$ cat config.mk
export PLATFORM = ihp-sg13g2
export DESIGN_NAME = cla_seq_adder_flat
export DESIGN_NICKNAME = d
export VERILOG_FILES = /design/src/rtl/cla_seq_adder_if.sv /design/src/rtl/cla_seq_adder.sv /design/src/flat_wrapper.sv
export SDC_FILE = /design/constraint.sdc
export NUM_CORES = 1
export LEC_CHECK = 0
export ABC_AREA = 0
export BUFFER_PORTS_ARGS = -buffer_cell sg13g2_buf_1
export CORE_MARGIN = 20
export CORE_UTILIZATION = 54
export CTS_CLUSTER_SIZE = 5
export DETAILED_ROUTE_END_ITERATION = 6
export GPL_TIMING_DRIVEN = 0
export PLACE_DENSITY_LB_ADDON = 0.05
export SETUP_SLACK_MARGIN = 0.15
export SLEW_MARGIN = 0
export SYNTH_ARGS = -nofsm -noshare
export SYNTH_HDL_FRONTEND = slang
export SYNTH_HIERARCHICAL = 1
export SYNTH_SLANG_ARGS = --single-unit
export TNS_END_PERCENT = 100
$ cat constraint.sdc
create_clock -name clk -period 1.64 [get_ports clk]
set_clock_uncertainty 0.15 [all_clocks]
set_input_delay 0.328 -clock clk [delete_from_list [all_inputs] [get_ports clk]]
set_output_delay 0.328 -clock clk [all_outputs]
set_load 0.05 [all_outputs]
$ cat src/rtl/cla_seq_adder_if.sv
// Valid/ready operand and result bus of the sequential carry-lookahead adder.
// The slave side is the adder; the master side issues operands and consumes results.
interface cla_seq_adder_if #(
    parameter int WIDTH = 32
);
    logic             in_valid;
    logic             in_ready;
    logic [WIDTH-1:0] a;
    logic [WIDTH-1:0] b;
    logic             sub;
    logic             cin;
    logic             out_valid;
    logic             out_ready;
    logic [WIDTH-1:0] sum;
    logic             cout;
    logic             ovf;
    logic             zero;
    logic             busy;

    modport master (
        output in_valid, a, b, sub, cin, out_ready,
        input  in_ready, out_valid, sum, cout, ovf, zero, busy
    );

    modport slave (
        input  in_valid, a, b, sub, cin, out_ready,
        output in_ready, out_valid, sum, cout, ovf, zero, busy
    );
endinterface

$ cat src/rtl/cla_seq_adder.sv
// Area-optimised WIDTH-bit add/subtract: one 4-bit carry-lookahead slice is reused
// for every nibble, LSB first, so a result takes WIDTH/4 cycles behind valid/ready.
module cla_4_1 (
    input  logic [3:0] px,
    input  logic [3:0] gx,
    input  logic       c_in,
    output logic [3:0] c_out
);
    assign c_out[0] = gx[0] | (px[0] & c_in);
    assign c_out[1] = gx[1] | (px[1] & gx[0]) | (px[1] & px[0] & c_in);
    assign c_out[2] = gx[2] | (px[2] & gx[1]) | (px[2] & px[1] & gx[0])
                    | (px[2] & px[1] & px[0] & c_in);
    assign c_out[3] = gx[3] | (px[3] & gx[2]) | (px[3] & px[2] & gx[1])
                    | (px[3] & px[2] & px[1] & gx[0])
                    | (px[3] & px[2] & px[1] & px[0] & c_in);
endmodule

module cla_seq_adder #(
    parameter int WIDTH = 32
) (
    input logic           clk,
    input logic           rst,
    cla_seq_adder_if.slave bus
);
    localparam int NIB = WIDTH / 4;
    localparam int CW  = (NIB > 1) ? $clog2(NIB) : 1;

    localparam logic [1:0] S_IDLE = 2'd0;
    localparam logic [1:0] S_RUN  = 2'd1;
    localparam logic [1:0] S_DONE = 2'd2;

    logic [1:0]       state_q, state_d;
    logic [CW-1:0]    cnt_q, cnt_d;
    logic [WIDTH-1:0] a_q, a_d;
    logic [WIDTH-1:0] b_q, b_d;
    logic             carry_q, carry_d;
    logic [WIDTH-1:0] sum_q, sum_d;
    logic             cout_q, cout_d;
    logic             ovf_q, ovf_d;
    logic             zero_q, zero_d;
    logic             out_valid_q, out_valid_d;

    logic [3:0] px, gx, c_out, nibble;

    assign px     = a_q[3:0] ^ b_q[3:0];
    assign gx     = a_q[3:0] & b_q[3:0];
    assign nibble = px ^ {c_out[2:0], carry_q};

    cla_4_1 u_cla (
        .px    (px),
        .gx    (gx),
        .c_in  (carry_q),
        .c_out (c_out)
    );

    // NOTE: every _d gets its hold value first, so no path through this block can infer a latch.
    always_comb begin
        state_d     = state_q;
        cnt_d       = cnt_q;
        a_d         = a_q;
        b_d         = b_q;
        carry_d     = carry_q;
        sum_d       = sum_q;
        cout_d      = cout_q;
        ovf_d       = ovf_q;
        zero_d      = zero_q;
        out_valid_d = out_valid_q;
        case (state_q)
            S_IDLE: begin
                if (bus.in_valid) begin
                    a_d     = bus.a;
                    b_d     = bus.sub ? ~bus.b : bus.b;
                    carry_d = bus.sub ? 1'b1 : bus.cin;
                    cnt_d   = '0;
                    state_d = S_RUN;
                end
            end
            S_RUN: begin
                // Result nibbles enter at the top and settle into place after NIB shifts.
                sum_d   = {nibble, sum_q[WIDTH-1:4]};
                carry_d = c_out[3];
                a_d     = a_q >> 4;
                b_d     = b_q >> 4;
                cnt_d   = cnt_q + 1'b1;
                if (cnt_q == CW'(NIB - 1)) begin
                    cout_d      = c_out[3];
                    ovf_d       = c_out[3] ^ c_out[2];
                    zero_d      = (sum_d == '0);
                    out_valid_d = 1'b1;
                    state_d     = S_DONE;
                end
            end
            S_DONE: begin
                if (bus.out_ready) begin
                    out_valid_d = 1'b0;
                    state_d     = S_IDLE;
                end
            end
            default: state_d = S_IDLE;
        endcase
    end

    // NOTE: non-blocking updates so every register samples the pre-edge values of the others.
    always_ff @(posedge clk) begin
        // NOTE: operand and carry registers are reset too, so no X can ever reach the outputs.
        if (rst) begin
            state_q     <= S_IDLE;
            cnt_q       <= '0;
            a_q         <= '0;
            b_q         <= '0;
            carry_q     <= 1'b0;
            sum_q       <= '0;
            cout_q      <= 1'b0;
            ovf_q       <= 1'b0;
            zero_q      <= 1'b0;
            out_valid_q <= 1'b0;
        end else begin
            state_q     <= state_d;
            cnt_q       <= cnt_d;
            a_q         <= a_d;
            b_q         <= b_d;
            carry_q     <= carry_d;
            sum_q       <= sum_d;
            cout_q      <= cout_d;
            ovf_q       <= ovf_d;
            zero_q      <= zero_d;
            out_valid_q <= out_valid_d;
        end
    end

    assign bus.in_ready  = (state_q == S_IDLE);
    assign bus.busy      = (state_q != S_IDLE);
    assign bus.out_valid = out_valid_q;
    assign bus.sum       = sum_q;
    assign bus.cout      = cout_q;
    assign bus.ovf       = ovf_q;
    assign bus.zero      = zero_q;
endmodule

$ cat src/flat_wrapper.sv
// flat-port wrapper written by rule: the top's interface ports become plain ports
module cla_seq_adder_flat 
#(
    parameter int WIDTH = 32
)
  (clk, rst, bus_in_valid, bus_a, bus_b, bus_sub, bus_cin, bus_out_ready, bus_in_ready, bus_out_valid, bus_sum, bus_cout, bus_ovf, bus_zero, bus_busy);
  cla_seq_adder_if #(.WIDTH(WIDTH)) bus_i ();
  input logic clk;
  input logic rst;
  input wire logic [$bits(bus_i.in_valid)-1:0] bus_in_valid;
  input wire logic [$bits(bus_i.a)-1:0] bus_a;
  input wire logic [$bits(bus_i.b)-1:0] bus_b;
  input wire logic [$bits(bus_i.sub)-1:0] bus_sub;
  input wire logic [$bits(bus_i.cin)-1:0] bus_cin;
  input wire logic [$bits(bus_i.out_ready)-1:0] bus_out_ready;
  output wire logic [$bits(bus_i.in_ready)-1:0] bus_in_ready;
  output wire logic [$bits(bus_i.out_valid)-1:0] bus_out_valid;
  output wire logic [$bits(bus_i.sum)-1:0] bus_sum;
  output wire logic [$bits(bus_i.cout)-1:0] bus_cout;
  output wire logic [$bits(bus_i.ovf)-1:0] bus_ovf;
  output wire logic [$bits(bus_i.zero)-1:0] bus_zero;
  output wire logic [$bits(bus_i.busy)-1:0] bus_busy;
  assign bus_i.in_valid = bus_in_valid;
  assign bus_i.a = bus_a;
  assign bus_i.b = bus_b;
  assign bus_i.sub = bus_sub;
  assign bus_i.cin = bus_cin;
  assign bus_i.out_ready = bus_out_ready;
  assign bus_in_ready = bus_i.in_ready;
  assign bus_out_valid = bus_i.out_valid;
  assign bus_sum = bus_i.sum;
  assign bus_cout = bus_i.cout;
  assign bus_ovf = bus_i.ovf;
  assign bus_zero = bus_i.zero;
  assign bus_busy = bus_i.busy;
  cla_seq_adder #(.WIDTH(WIDTH)) u_core (.clk(clk), .rst(rst), .bus(bus_i));
endmodule
==> summary.txt, run 1 <==
Timing
  – Final setup fails: 0
  – Post-route setup TNS: 0 ns
  – Min cycle time layout: 1.42 ns
  – RSZ-0062 raised after global routing: yes
  – Fin crit share: ~87%
  – Relative slew slack: 89.1%
  – Fmax: 703 MHz
  – Final Max Tran Viols: 0
  – Hold Vio Cnt, Final: 0
  – Worst slew pin tran: 0.274 ns
  – Max-fanout violation count: 1

Synthesis
  – Seq/Total Area, Yosys: 51.8%
  – Syn_area_per_cell: 17.5 sq um
  – Post-Syn Area: 0.0100 sq mm
  – Yosys top cell by area: dfrbpq_1
  – Cells after synthesis: about 570
  – Largest cells by area after synthesis: dfrbpq_1 (52%), nand2_1 (6.9%), a21oi_1 (6.1%), xor2_1 (5.8%), mux2_1 (5.6%)
  – Syn. warnings: 5
  – Synth unique cells: 32
  – Share of the synthesized area in the top cell type: 51.8%
  – Number of synthesized register bits: 106

Placed design
  – Detail Placement HPWL: 16.6 mm
  – Port bufs: 105
  – Placed cells: 824
  – RePlAce Congestion: 0.521

Cells and area
  – Most frequent cells in the layout: buf_1 (144), tiehi (106), dfrbpq_1 (104), nand2_1 (94), nor2_1 (75)
  – # fillers: 886
  – Non-Filler Instances: 856
  – NumNets Final: 922
  – Share of layout cells above drive strength 1: 10.4%
  – Antenna cells: 0
  – Most common cell after layout, fill and taps aside: buf_1
  – Synth-to-Final Area Change: 25.5%

Worst setup path
  – Largest stage delay, worst path: 0.19 ns
  – Worst EP arrival: 0.95 ns
  – Reg2reg end: u_core/bus.zero
  – CP startpoint: u_core/state_q[1]
  – RR Startpoint: u_core/b_q[0]
  – Reg2reg setup slack: 0.22 ns
  – Crit path kind: register to output port
  – Crit-path cells: buf_8 -> buf_4 -> nor2_2 -> inv_1 -> buf_4
  – Critical Path End Type: output port
  – Worst reg2reg path depth: 8
  – CP max stage cell: dfrbpq_2
  – Most common cell on crit path: buf_4
  – Crit path launch type: register
  – Worst path required time: around 1.2 ns
  – CP max FO: 8

Drt
  – Vias: 4623
  – Via-to-Cell Ratio: 5.40
  – Aggregate routed wire length: 20.8 mm
  – Pre-Repair DR Iteration Count: 4
  – Iter 0 DRT Violations: 208
  – Avg WL per Cell: 24.3 microns
  – Final ANT Viol Nets: 0
  – DRC: 0

Outcome
  – Status: finished with violations
  – Failing checks: max-fanout violations

Clock tree
  – Clock latency on the worst-skew pair: 0.34 ns
  – Reg clk slew, reported paths: approximately 0.04 ns
  – Num Clock Sinks: 106
  – Clock Tree Buf Depth: 2
  – Clock root buffer master: buf_4
  – Clock tree from TritonCTS: done
  – CTS Buf Count: 17
  – Htree depth: 4

Pwr
  – Worst VDD drop: 21800 uV
  – Pleak: about 400 nW
  – PwrDens: 461 mW/mm^2

Floorplan
  – Die ar.: approximately 0.031 sq mm
  – Site Rows: 35
  – Core box area: 0.0180 sq mm
  – I/O pin count: ~110
  – Tap cells: 0
  – Initial Util: 55.7%
  – Die Ht: 176 microns
  – Die width: between 150 and 200 microns

Hold path
  – HP Class: input port to register
  – WHS Path Cells: 3
  – Hold_sp: bus_a[31]
  – WHS Endpoint: u_core/a_q[31]

GRT
  – Initial antenna violation count: 0
  – GRT Util Overall: 9.18%
  – Total congestion overflow: 0
  – Vias in the first global route: between 4000 and 5000
  – Global-route wire length before repair: ~32 mm
  – Largest net degree at the start of global routing: 17

Job
  – MaxCap Viol Count: 0
-- cell usage after synthesis, drive strengths merged --
| cell | instances |
|---|---|
| a21o | 3 |
| a21oi | 68 |
| a22oi | 37 |
| and2 | 5 |
| buf | 47 |
| dfrbpq | 106 |
| inv | 5 |
| mux2 | 31 |
| nand2 | 95 |
| nand2b | 2 |
| nand3 | 1 |
| nand4 | 3 |
| nor2 | 78 |
| nor2b | 3 |
| nor3 | 34 |
| nor4 | 8 |
| o21ai | 1 |
| or2 | 1 |
| or3 | 1 |
| tiehi | 1 |
| xnor2 | 2 |
| xor2 | 40 |
-- critical path: cells and delay by family (launching register included) --
| family | cells | cell delay [ns] |
|---|---|---|
| buffers and inverters | 4 | 0.32 |
| flip-flops | 1 | 0.19 |
| AND/OR/NAND/NOR | 1 | 0.08 |
-- worst max-delay path by stage --
stage	cells past startpoint	slack (ns)	endpoint
after global placement	7	0.22	u_core/bus.ovf
after global routing	5	0.12	bus_busy
after floorplan	8	0.34	u_core/bus.zero
final	5	0.22	bus_busy
after CTS	8	0.15	u_core/bus.zero
after detailed placement	11	-0.38	u_core/bus.sum[26]
-- sequential cells by signal (all words and copies together), names as in the netlist --
signal,count
u_core/a_q,32
u_core/b_q,32
u_core/bus.sum,32
u_core/cnt_q,3
u_core/state_q,2
u_core/bus.cout,1
u_core/bus.out_valid,1
u_core/bus.ovf,1
u_core/bus.zero,1
u_core/carry_q,1
-- kinds of logic (layout without fill, tap and decap cells) --
kind of cell | count (synthesis) | after routing | synth area share, %
AND/OR/NAND/NOR | 231 | 231 | 18.4
multiplexers | 31 | 31 | 5.62
XOR/XNOR | 42 | 42 | 6.09
other | 1 | 106 | 0.0725
buffers and inverters | 52 | 231 | 7.32
flip-flops | 106 | 106 | 51.8
AO/OA/AOI/OAI | 109 | 109 | 10.7
-- power breakdown --
group | internal (W) | switching (W)
Clock | 0.000748 | 0.000626
Sequential | 0.00367 | 0.0000579
Combinational | 0.000333 | 0.000365
Total | 0.00475 | 0.00105
-- layer usage --
layer / share of wire, % / routed length [microns] / track usage [%]
Metal2: 57 / 11800 / 24.7
Metal3: 42 / 8650 / 13.4
Metal4: 1.7 / 343 / 0.0440
Metal5: 0 / 0 / 0
-- area by class of cell --
cell class	instances	area, sq um	area share (%)
Inverter	5	29.0	0.231
Tie cell	106	769	6.12
Multi-Input combinational cell	413	4110	32.7
Buffer	47	713	5.67
Clock inverter	6	32.7	0.260
Timing Repair Buffer	156	1330	10.6
Clock buffer	17	392	3.12
Sequential cell	106	5200	41.3
-- timing repair --
action,4_1_cts,5_1_grt
setup endpoints to repair,91,64
resized for setup,26,24
hold buffers,2,0
setup buffers,1,6
pin swaps,0,3
hold endpoints to repair,2,0
cloned,0,0
-- per-stage QoR --
step / setup slack (ns) / hold WS (ns) / total power, W / cell area, sq um / utilization, %
2_1_floorplan: 0.341 / 0.124 / 0.00421 / 10800 / -
3_3_place_gp: 0.216 / 0.132 / 0.00435 / 11500 / 64.2
3_5_place_dp: -0.380 / 0.139 / 0.00440 / 11800 / 65.9
4_1_cts: 0.151 / 0.0147 / 0.00581 / 12400 / 69.0
5_1_grt: 0.123 / 0.00497 / 0.00600 / 12600 / 70.0
6_report: 0.217 / 0.0283 / 0.00580 / 12600 / 70.0
No activity file was read; power rests on OpenSTA's default activity.
==> run 2, diff against run 1 <==
--- a/config.mk
+++ b/config.mk
@@ -13,5 +13,5 @@
 export DETAILED_ROUTE_END_ITERATION = 6
 export GPL_TIMING_DRIVEN = 0
-export PLACE_DENSITY_LB_ADDON = 0.05
+export PLACE_DENSITY_LB_ADDON = 0.25
 export SETUP_SLACK_MARGIN = 0.15
 export SLEW_MARGIN = 0
==> constraint.sdc (replaced) <==
create_clock -name clk -period 1.64 [get_ports clk]
set_clock_uncertainty 0.15 [all_clocks]
set_input_delay 0.246 -clock clk [delete_from_list [all_inputs] [get_ports clk]]
set_output_delay 0.246 -clock clk [all_outputs]
set_load 0.05 [all_outputs]
==> run 2 against run 1 <==
The flow still finishes with violations (max-fanout violations). Fmax rose by 0.53%. Die area did not move. Worst hold slack lost 0.0014 ns. Non-clock buffer count increased by 1. Register-to-register slack hardly changed. Via count grew 1.7%. Wire length rose by 1.6%. Critical path depth increased by 6. Sequential power barely moved. Total power grew 0.29%. Core utilization rose by 0.25 points. Combinational power is 2% higher. Largest power group unchanged. Highest routed layer unchanged.
==> summary.txt, run 2 (synthesis gave the netlist of run 1 again) <==
Drt
  – Pre-Repair DR Iteration Count: 5 (+1)
  – Metal2 Routed Length: 11.8 mm (about the same)
  – DRC: 0 (unchanged)
  – Iter 0 DRT Violations: 218 (+4.8%)
  – Metal3 WL post-DR: 8.81 mm (+1.8%)
  – Aggregate routed wire length: 21.1 mm (+1.6%)
  – Via-to-Cell Ratio: 5.49 (+1.6%)
  – Vias: 4703 (+1.7%)
  – Avg WL per Cell: 24.6 microns (+1.5%)
  – DR WL Metal4: 538 microns (+57%)
  – Final ANT Viol Nets: 0 (unchanged)

Timing
  – Final Max Tran Viols: 0 (unchanged)
  – Max-fanout violation count: 1 (unchanged)
  – Hold Vio Cnt, Final: 0 (unchanged)
  – Worst slew pin tran: 0.287 ns (+0.0129 ns)
  – Fin crit share: 86.3% (-0.46 points)
  – Fmax: 706 MHz (+0.53%)
  – RSZ-0062 raised after global routing: no
  – Min Hold Slack: 0.0268 ns (-0.00145 ns)
  – Relative slew slack: 88.6% (-0.52 points)
  – Final setup fails: 0 (unchanged)
  – Min cycle time layout: 1.42 ns (-0.00752 ns)

Worst setup path
  – Crit-path cells: buf_8 -> buf_4 -> nand2b_2 -> buf_8 -> buf_8 -> buf_8 -> buf_8 -> buf_8 -> buf_4 -> nand2_1 -> a21oi_2
  – Critical Path End Type: register
  – CP max FO: 8 (unchanged)
  – Worst EP arrival: 1.48 ns (+0.53 ns)
  – Crit path launch type: register
  – Worst reg2reg path depth: 11 (+3)
  – Most common cell on crit path: buf_8
  – Largest stage delay, worst path: 0.19 ns (about the same)
  – Worst path required time: 1.70 ns (+0.54 ns)
  – RR Startpoint: u_core/state_q[1]
  – CP max stage cell: dfrbpq_2
  – Crit path kind: register to register
  – Reg2reg setup slack: 0.22 ns (about the same)
  – Reg2reg end: u_core/bus.sum[24]

Floorplan
  – Die Ht: 176 microns (unchanged)
  – Die width: 176 microns (unchanged)
  – Initial Util: 55.7% (unchanged)
  – Site Rows: 35 (unchanged)
  – Tap cells: 0 (unchanged)
  – Core box area: 0.0180 sq mm (unchanged)
  – Die ar.: 0.0310 sq mm (unchanged)
  – I/O pin count: 108 (unchanged)

Hold path
  – WHS Endpoint: u_core/bus.zero
  – HP Class: input port to register
  – Hold_sp: rst
  – WHS Path Cells: 3 (unchanged)

Pwr
  – Worst VDD drop: 16100 uV (-26%)
  – Pleak: 411 nW (+2.0%)
  – Tot Pwr: 0.00581 W (+0.29%)
  – PwrDens: 461 mW/mm^2 (about the same)

GRT
  – Global-route wire length before repair: 32.9 mm (+1.8%)
  – GRT Util Overall: 9.27% (+0.092 points)
  – Initial antenna violation count: 0 (unchanged)
  – Total congestion overflow: 0 (unchanged)
  – Vias in the first global route: 4906 (+2.8%)
  – Largest net degree at the start of global routing: 17 (unchanged)

Placed design
  – Detail Placement HPWL: 16.9 mm (+1.5%)
  – RePlAce Congestion: 0.519 (-0.36%)
  – Port bufs: 105 (unchanged)
  – Placed cells: 824 (unchanged)

Cells and area
  – Most common cell after layout, fill and taps aside: buf_1
  – Synth-to-Final Area Change: 26.0%
  – Share of layout cells above drive strength 1: 10.4% (-0.012 points)
  – Most frequent cells in the layout: buf_1 (141), tiehi (106), dfrbpq_1 (105), nand2_1 (94), nor2_1 (75)
  – Non-Filler Instances: 857 (+0.12%)
  – NumNets Final: 923 (+0.11%)
  – Antenna cells: 0 (unchanged)

Clock tree
  – Clock root buffer master: buf_4
  – Reg clk slew, reported paths: 0.04 ns (about the same)
  – Clock tree from TritonCTS: done
  – Clock latency on the worst-skew pair: 0.34 ns (about the same)
  – Htree depth: 4 (unchanged)
  – Clock Tree Buf Depth: 2 (unchanged)
  – CTS Buf Count: 17 (unchanged)
  – Num Clock Sinks: 106 (unchanged)

Job
  – MaxCap Viol Count: 0 (unchanged)

Outcome
  – Failing checks: max-fanout violations
  – Status: finished with violations
-- run 2: area by class of cell --
class	count	area [sq um]
tie	106	769
timing repair buffer	157	1360
multi-input combinational	413	4130
fill	840	5350
clock buffer	17	392
clock inverter	6	32.7
buffer	47	713
sequential	106	5190
inverter	5	29.0
-- run 2: per-layer routing --
metal | GRT usage, % | vias to the layer above | share of wire [%]
Metal4 | 0.147 | 0 | 2.5
Metal1 | - | 2486 | -
Metal2 | 24.6 | 2128 | 56
Metal3 | 13.6 | 89 | 42
Metal5 | 0 | - | 0
-- run 2: critical path: cells and delay by family (launching register included) --
| family | cells | cell delay [ns] |
|---|---|---|
| AOI/OAI and AO/OA | 1 | 0.08 |
| and+or+nand+nor | 2 | 0.18 |
| buffers and inverters | 8 | 0.69 |
| DFF | 1 | 0.19 |
-- run 2: report_power, final --
part	internal [W]	total, W	switching [W]
logic	0.000333	0.000710	0.000376
clock network	0.000748	0.00138	0.000630
registers	0.00367	0.00372	0.0000593
total	0.00475	0.00581	0.00107
-- run 2: worst max path at each step --
stage / start / end / slack, ns / cells past startpoint
2_1_floorplan: u_core/a_q[0] / u_core/bus.zero / 0.34 / 8
3_5_place_dp: u_core/state_q[1] / u_core/bus.sum[23] / -0.43 / 11
6_report: u_core/state_q[1] / u_core/bus.sum[24] / 0.22 / 11
3_3_place_gp: u_core/b_q[0] / u_core/bus.ovf / 0.23 / 7
4_1_cts: u_core/state_q[1] / u_core/a_q[9] / 0.15 / 10
5_1_grt: u_core/b_q[0] / u_core/bus.zero / 0.14 / 8
-- run 2: what timing repair did --
action | in CTS | in global routing
resized for setup | 24 | 21
hold buffers | 8 | 0
pin swaps | 0 | 4
hold endpoints to repair | 8 | 0
setup endpoints to repair | 89 | 55
setup buffers | 0 | 2
-- run 2: metrics by stage --
stage | TNS [ns] | worst slack, ns | cell area [sq um] | utilization, %
detailed placement | -14.09 | -0.431 | 11800 | 65.9
floorplan | 0 | 0.341 | 10800 | -
global placement | 0 | 0.230 | 11500 | 64.2
global route | 0 | 0.143 | 12600 | 70.2
finish | 0 | 0.224 | 12600 | 70.2
CTS | 0 | 0.154 | 12500 | 69.5
==> run 3, diff against run 2 <==
CORE_ASPECT_RATIO = 1.75   (was default)
==> run 3 against run 2 <==
The flow still finishes with violations (max-fanout violations). Total power increased by 15%. Wire length rose by 3.3%. Core utilization up 2.0 points. Non-clock buffer count is 2 higher. First-iteration DRC count is 36% higher. Critical path type unchanged. Largest power group unchanged.
==> summary.txt, run 3 (synthesis gave the netlist of run 1 again) <==
Timing
  – Min Hold Slack: 0.0542 ns (+0.0274 ns)
  – Hold Vio Cnt, Final: 0 (unchanged)
  – RSZ-0062 raised after global routing: no
  – Worst slew pin tran: 0.258 ns (-0.0289 ns)
  – Final WS setup: 0.195 ns (-0.0286 ns)
  – Max-fanout violation count: 1 (unchanged)
  – Min cycle time layout: 1.44 ns (+0.0286 ns)
  – Final setup fails: 0 (unchanged)
  – Relative slew slack: 89.7% (+1.2 points)
  – Fin crit share: 88.1% (+1.7 points)
  – Final Max Tran Viols: 0 (unchanged)
  – Fmax: 692 MHz (-2.0%)

Drt
  – Aggregate routed wire length: 21.8 mm (+3.3%)
  – DR WL Metal4: 1.19 mm (+120%)
  – Metal2 Routed Length: 12.2 mm (+3.9%)
  – Iter 0 DRT Violations: 297 (+36%)
  – DRC: 0 (unchanged)
  – Vias: 4850 (+3.1%)
  – Avg WL per Cell: 25.4 microns (+3.1%)
  – Metal3 WL post-DR: 8.38 mm (-4.9%)
  – Via-to-Cell Ratio: 5.65 (+2.9%)
  – Final ANT Viol Nets: 0 (unchanged)
  – Pre-Repair DR Iteration Count: 5 (unchanged)

Pwr
  – Worst VDD drop: 4120 uV (-74%)
  – Clock share of power: 33.3% (+9.6 points)
  – PwrDens: 516 mW/mm^2 (+12%)
  – Switching part of the total power: 17.8% (-0.51 points)
  – Int Pwr: 0.00547 W (+15%)
  – Reg power frac: 56.1% (-8.0 points)
  – Pleak: 395 nW (-3.9%)
  – P_sw: 0.00119 W (+11%)
  – Comb pwr share: 10.6% (-1.6 points)

Worst setup path
  – Crit path kind: register to register
  – Worst reg2reg path depth: 11 (unchanged)
  – Worst EP arrival: 1.47 ns (about the same)
  – Cell family with most CP delay: buffers and inverters
  – Crit path launch type: register
  – Critical Path End Type: register
  – Critical path buffers and inverters: 8 (unchanged)
  – Crit-path cells: buf_8 -> buf_4 -> nand2b_2 -> buf_8 -> buf_8 -> buf_8 -> buf_8 -> buf_4 -> buf_4 -> nand2_1 -> a21oi_2
  – Largest stage delay, worst path: 0.19 ns (about the same)
  – Most common cell on crit path: buf_8
  – Stages on worst setup path: 11 (unchanged)
  – Worst path required time: 1.66 ns (-0.04 ns)
  – CP max FO: 8 (unchanged)
  – CP max stage cell: dfrbpq_1

Job
  – MaxCap Viol Count: 0 (unchanged)

Floorplan
  – I/O pin count: 108 (unchanged)
  – Die width: 143 microns (-19%)
  – Tap cells: 0 (unchanged)
  – Site Rows: 46 (+31%)
  – Die Ht: 220 microns (+25%)
  – Core box area: 0.0179 sq mm (-0.62%)
  – Die ar.: 0.0315 sq mm (+1.4%)
  – Initial Util: 56.1% (+0.35 points)

Clock tree
  – Clock Tree Buf Depth: 2 (unchanged)
  – Clock root buffer master: buf_8
  – Num Clock Sinks: 106 (unchanged)
  – Reg clk slew, reported paths: 0.03 ns (about the same)
  – Clock tree from TritonCTS: done
  – Htree depth: 4 (unchanged)
  – CTS Buf Count: 17 (unchanged)
  – Clock latency on the worst-skew pair: 0.30 ns (-0.04 ns)

Cells and area
  – # fillers: 811 (-3.5%)
  – Area of the multi-input gates: 0.00411 sq mm (-0.40%)
  – Synth-to-Final Area Change: 28.8%
  – Most frequent cells in the layout: buf_1 (149), tiehi (106), dfrbpq_1 (104), nand2_1 (95), nor2_1 (75)
  – Antenna cells: 0 (unchanged)
  – Most common cell after layout, fill and taps aside: buf_1
  – Cell area after layout: 0.0129 sq mm (+2.2%)
  – NumNets Final: 925 (+0.22%)
  – Reg area: 0.00520 sq mm (about the same)
  – Share of layout cells above drive strength 1: 10.0% (-0.37 points)

GRT
  – Initial antenna violation count: 0 (unchanged)
  – Largest net degree at the start of global routing: 17 (unchanged)
  – Vias in the first global route: 4842 (-1.3%)
  – GRT Util Overall: 9.59% (+0.32 points)
  – Global-route wire length before repair: 33.2 mm (+0.70%)
  – Total congestion overflow: 0 (unchanged)

Placed design
  – RePlAce Congestion: 0.563 (+8.4%)
  – Detail Placement HPWL: 17.1 mm (+1.2%)
  – Port bufs: 105 (unchanged)
  – DP Area: 0.0118 sq mm (unchanged)
  – Dpl ws: -0.362 ns (+0.0693 ns)

Outcome
  – Failing checks: max-fanout violations
  – Status: finished with violations

Hold path
  – HP Class: input port to register
  – WHS Path Cells: 4 (+1)
-- run 3: layout make-up --
class | instances | share of cell area [%]
clock buffer | 17 | 5.81
inverter | 5 | 0.225
timing repair buffer | 159 | 10.1
multi-input combinational | 413 | 31.9
buffer | 47 | 5.53
clock inverter | 6 | 0.253
sequential | 106 | 40.3
tie | 106 | 5.96
-- run 3: metrics by stage --
stage	TNS (ns)	instances	total power [W]	util [%]
after floorplan	0	677	0.00421	-
after global placement	0	782	0.00435	64.6
after detailed placement	-11.51	824	0.00441	66.3
after CTS	0	851	0.00666	71.5
after global routing	0	859	0.00686	72.2
final	0	859	0.00666	72.2
-- run 3: per-layer routing --
layer	part of all wire (%)	vias up	global-route usage [%]
Metal3	38	170	12.5
Metal2	56	2186	27.1
Metal1	-	2490	-
Metal4	5.5	4	0.320
Metal5	0.055	-	0
-- run 3: power groups by stage --
stage	clock (W)	sequential [W]	combinational, W
final	0.00222	0.00374	0.000706
after global routing	0.00235	0.00374	0.000775
after CTS	0.00225	0.00373	0.000673
after detailed placement	0	0.00376	0.000643
after global placement	0	0.00376	0.000592
after floorplan	0	0.00376	0.000448
-- run 3: tightest hold or removal path: cells and delay by family --
family                 cells  cell delay (ns)
AND/OR/NAND/NOR            2             0.07
AO/OA/AOI/OAI              1             0.08
buffers and inverters      1             0.06
-- run 3: path summary, 6_finish.rpt --
check / slack (ns) / end / from
setup / recovery: 0.20 / u_core/bus.sum[6] / u_core/state_q[1]
hold / removal: 0.05 / u_core/state_q[1] / bus_out_ready
setup reg to reg: 0.20 / u_core/bus.sum[6] / u_core/state_q[1]
hold reg to reg: 0.14 / u_core/b_q[4] / u_core/b_q[8]
-- run 3: timing repair --
action,CTS,global route
hold endpoints to repair,4,0
gates cloned,0,0
setup buffers,0,8
hold buffers,4,0
setup endpoints to repair,89,42
resized for setup,22,14
pin swaps,0,6
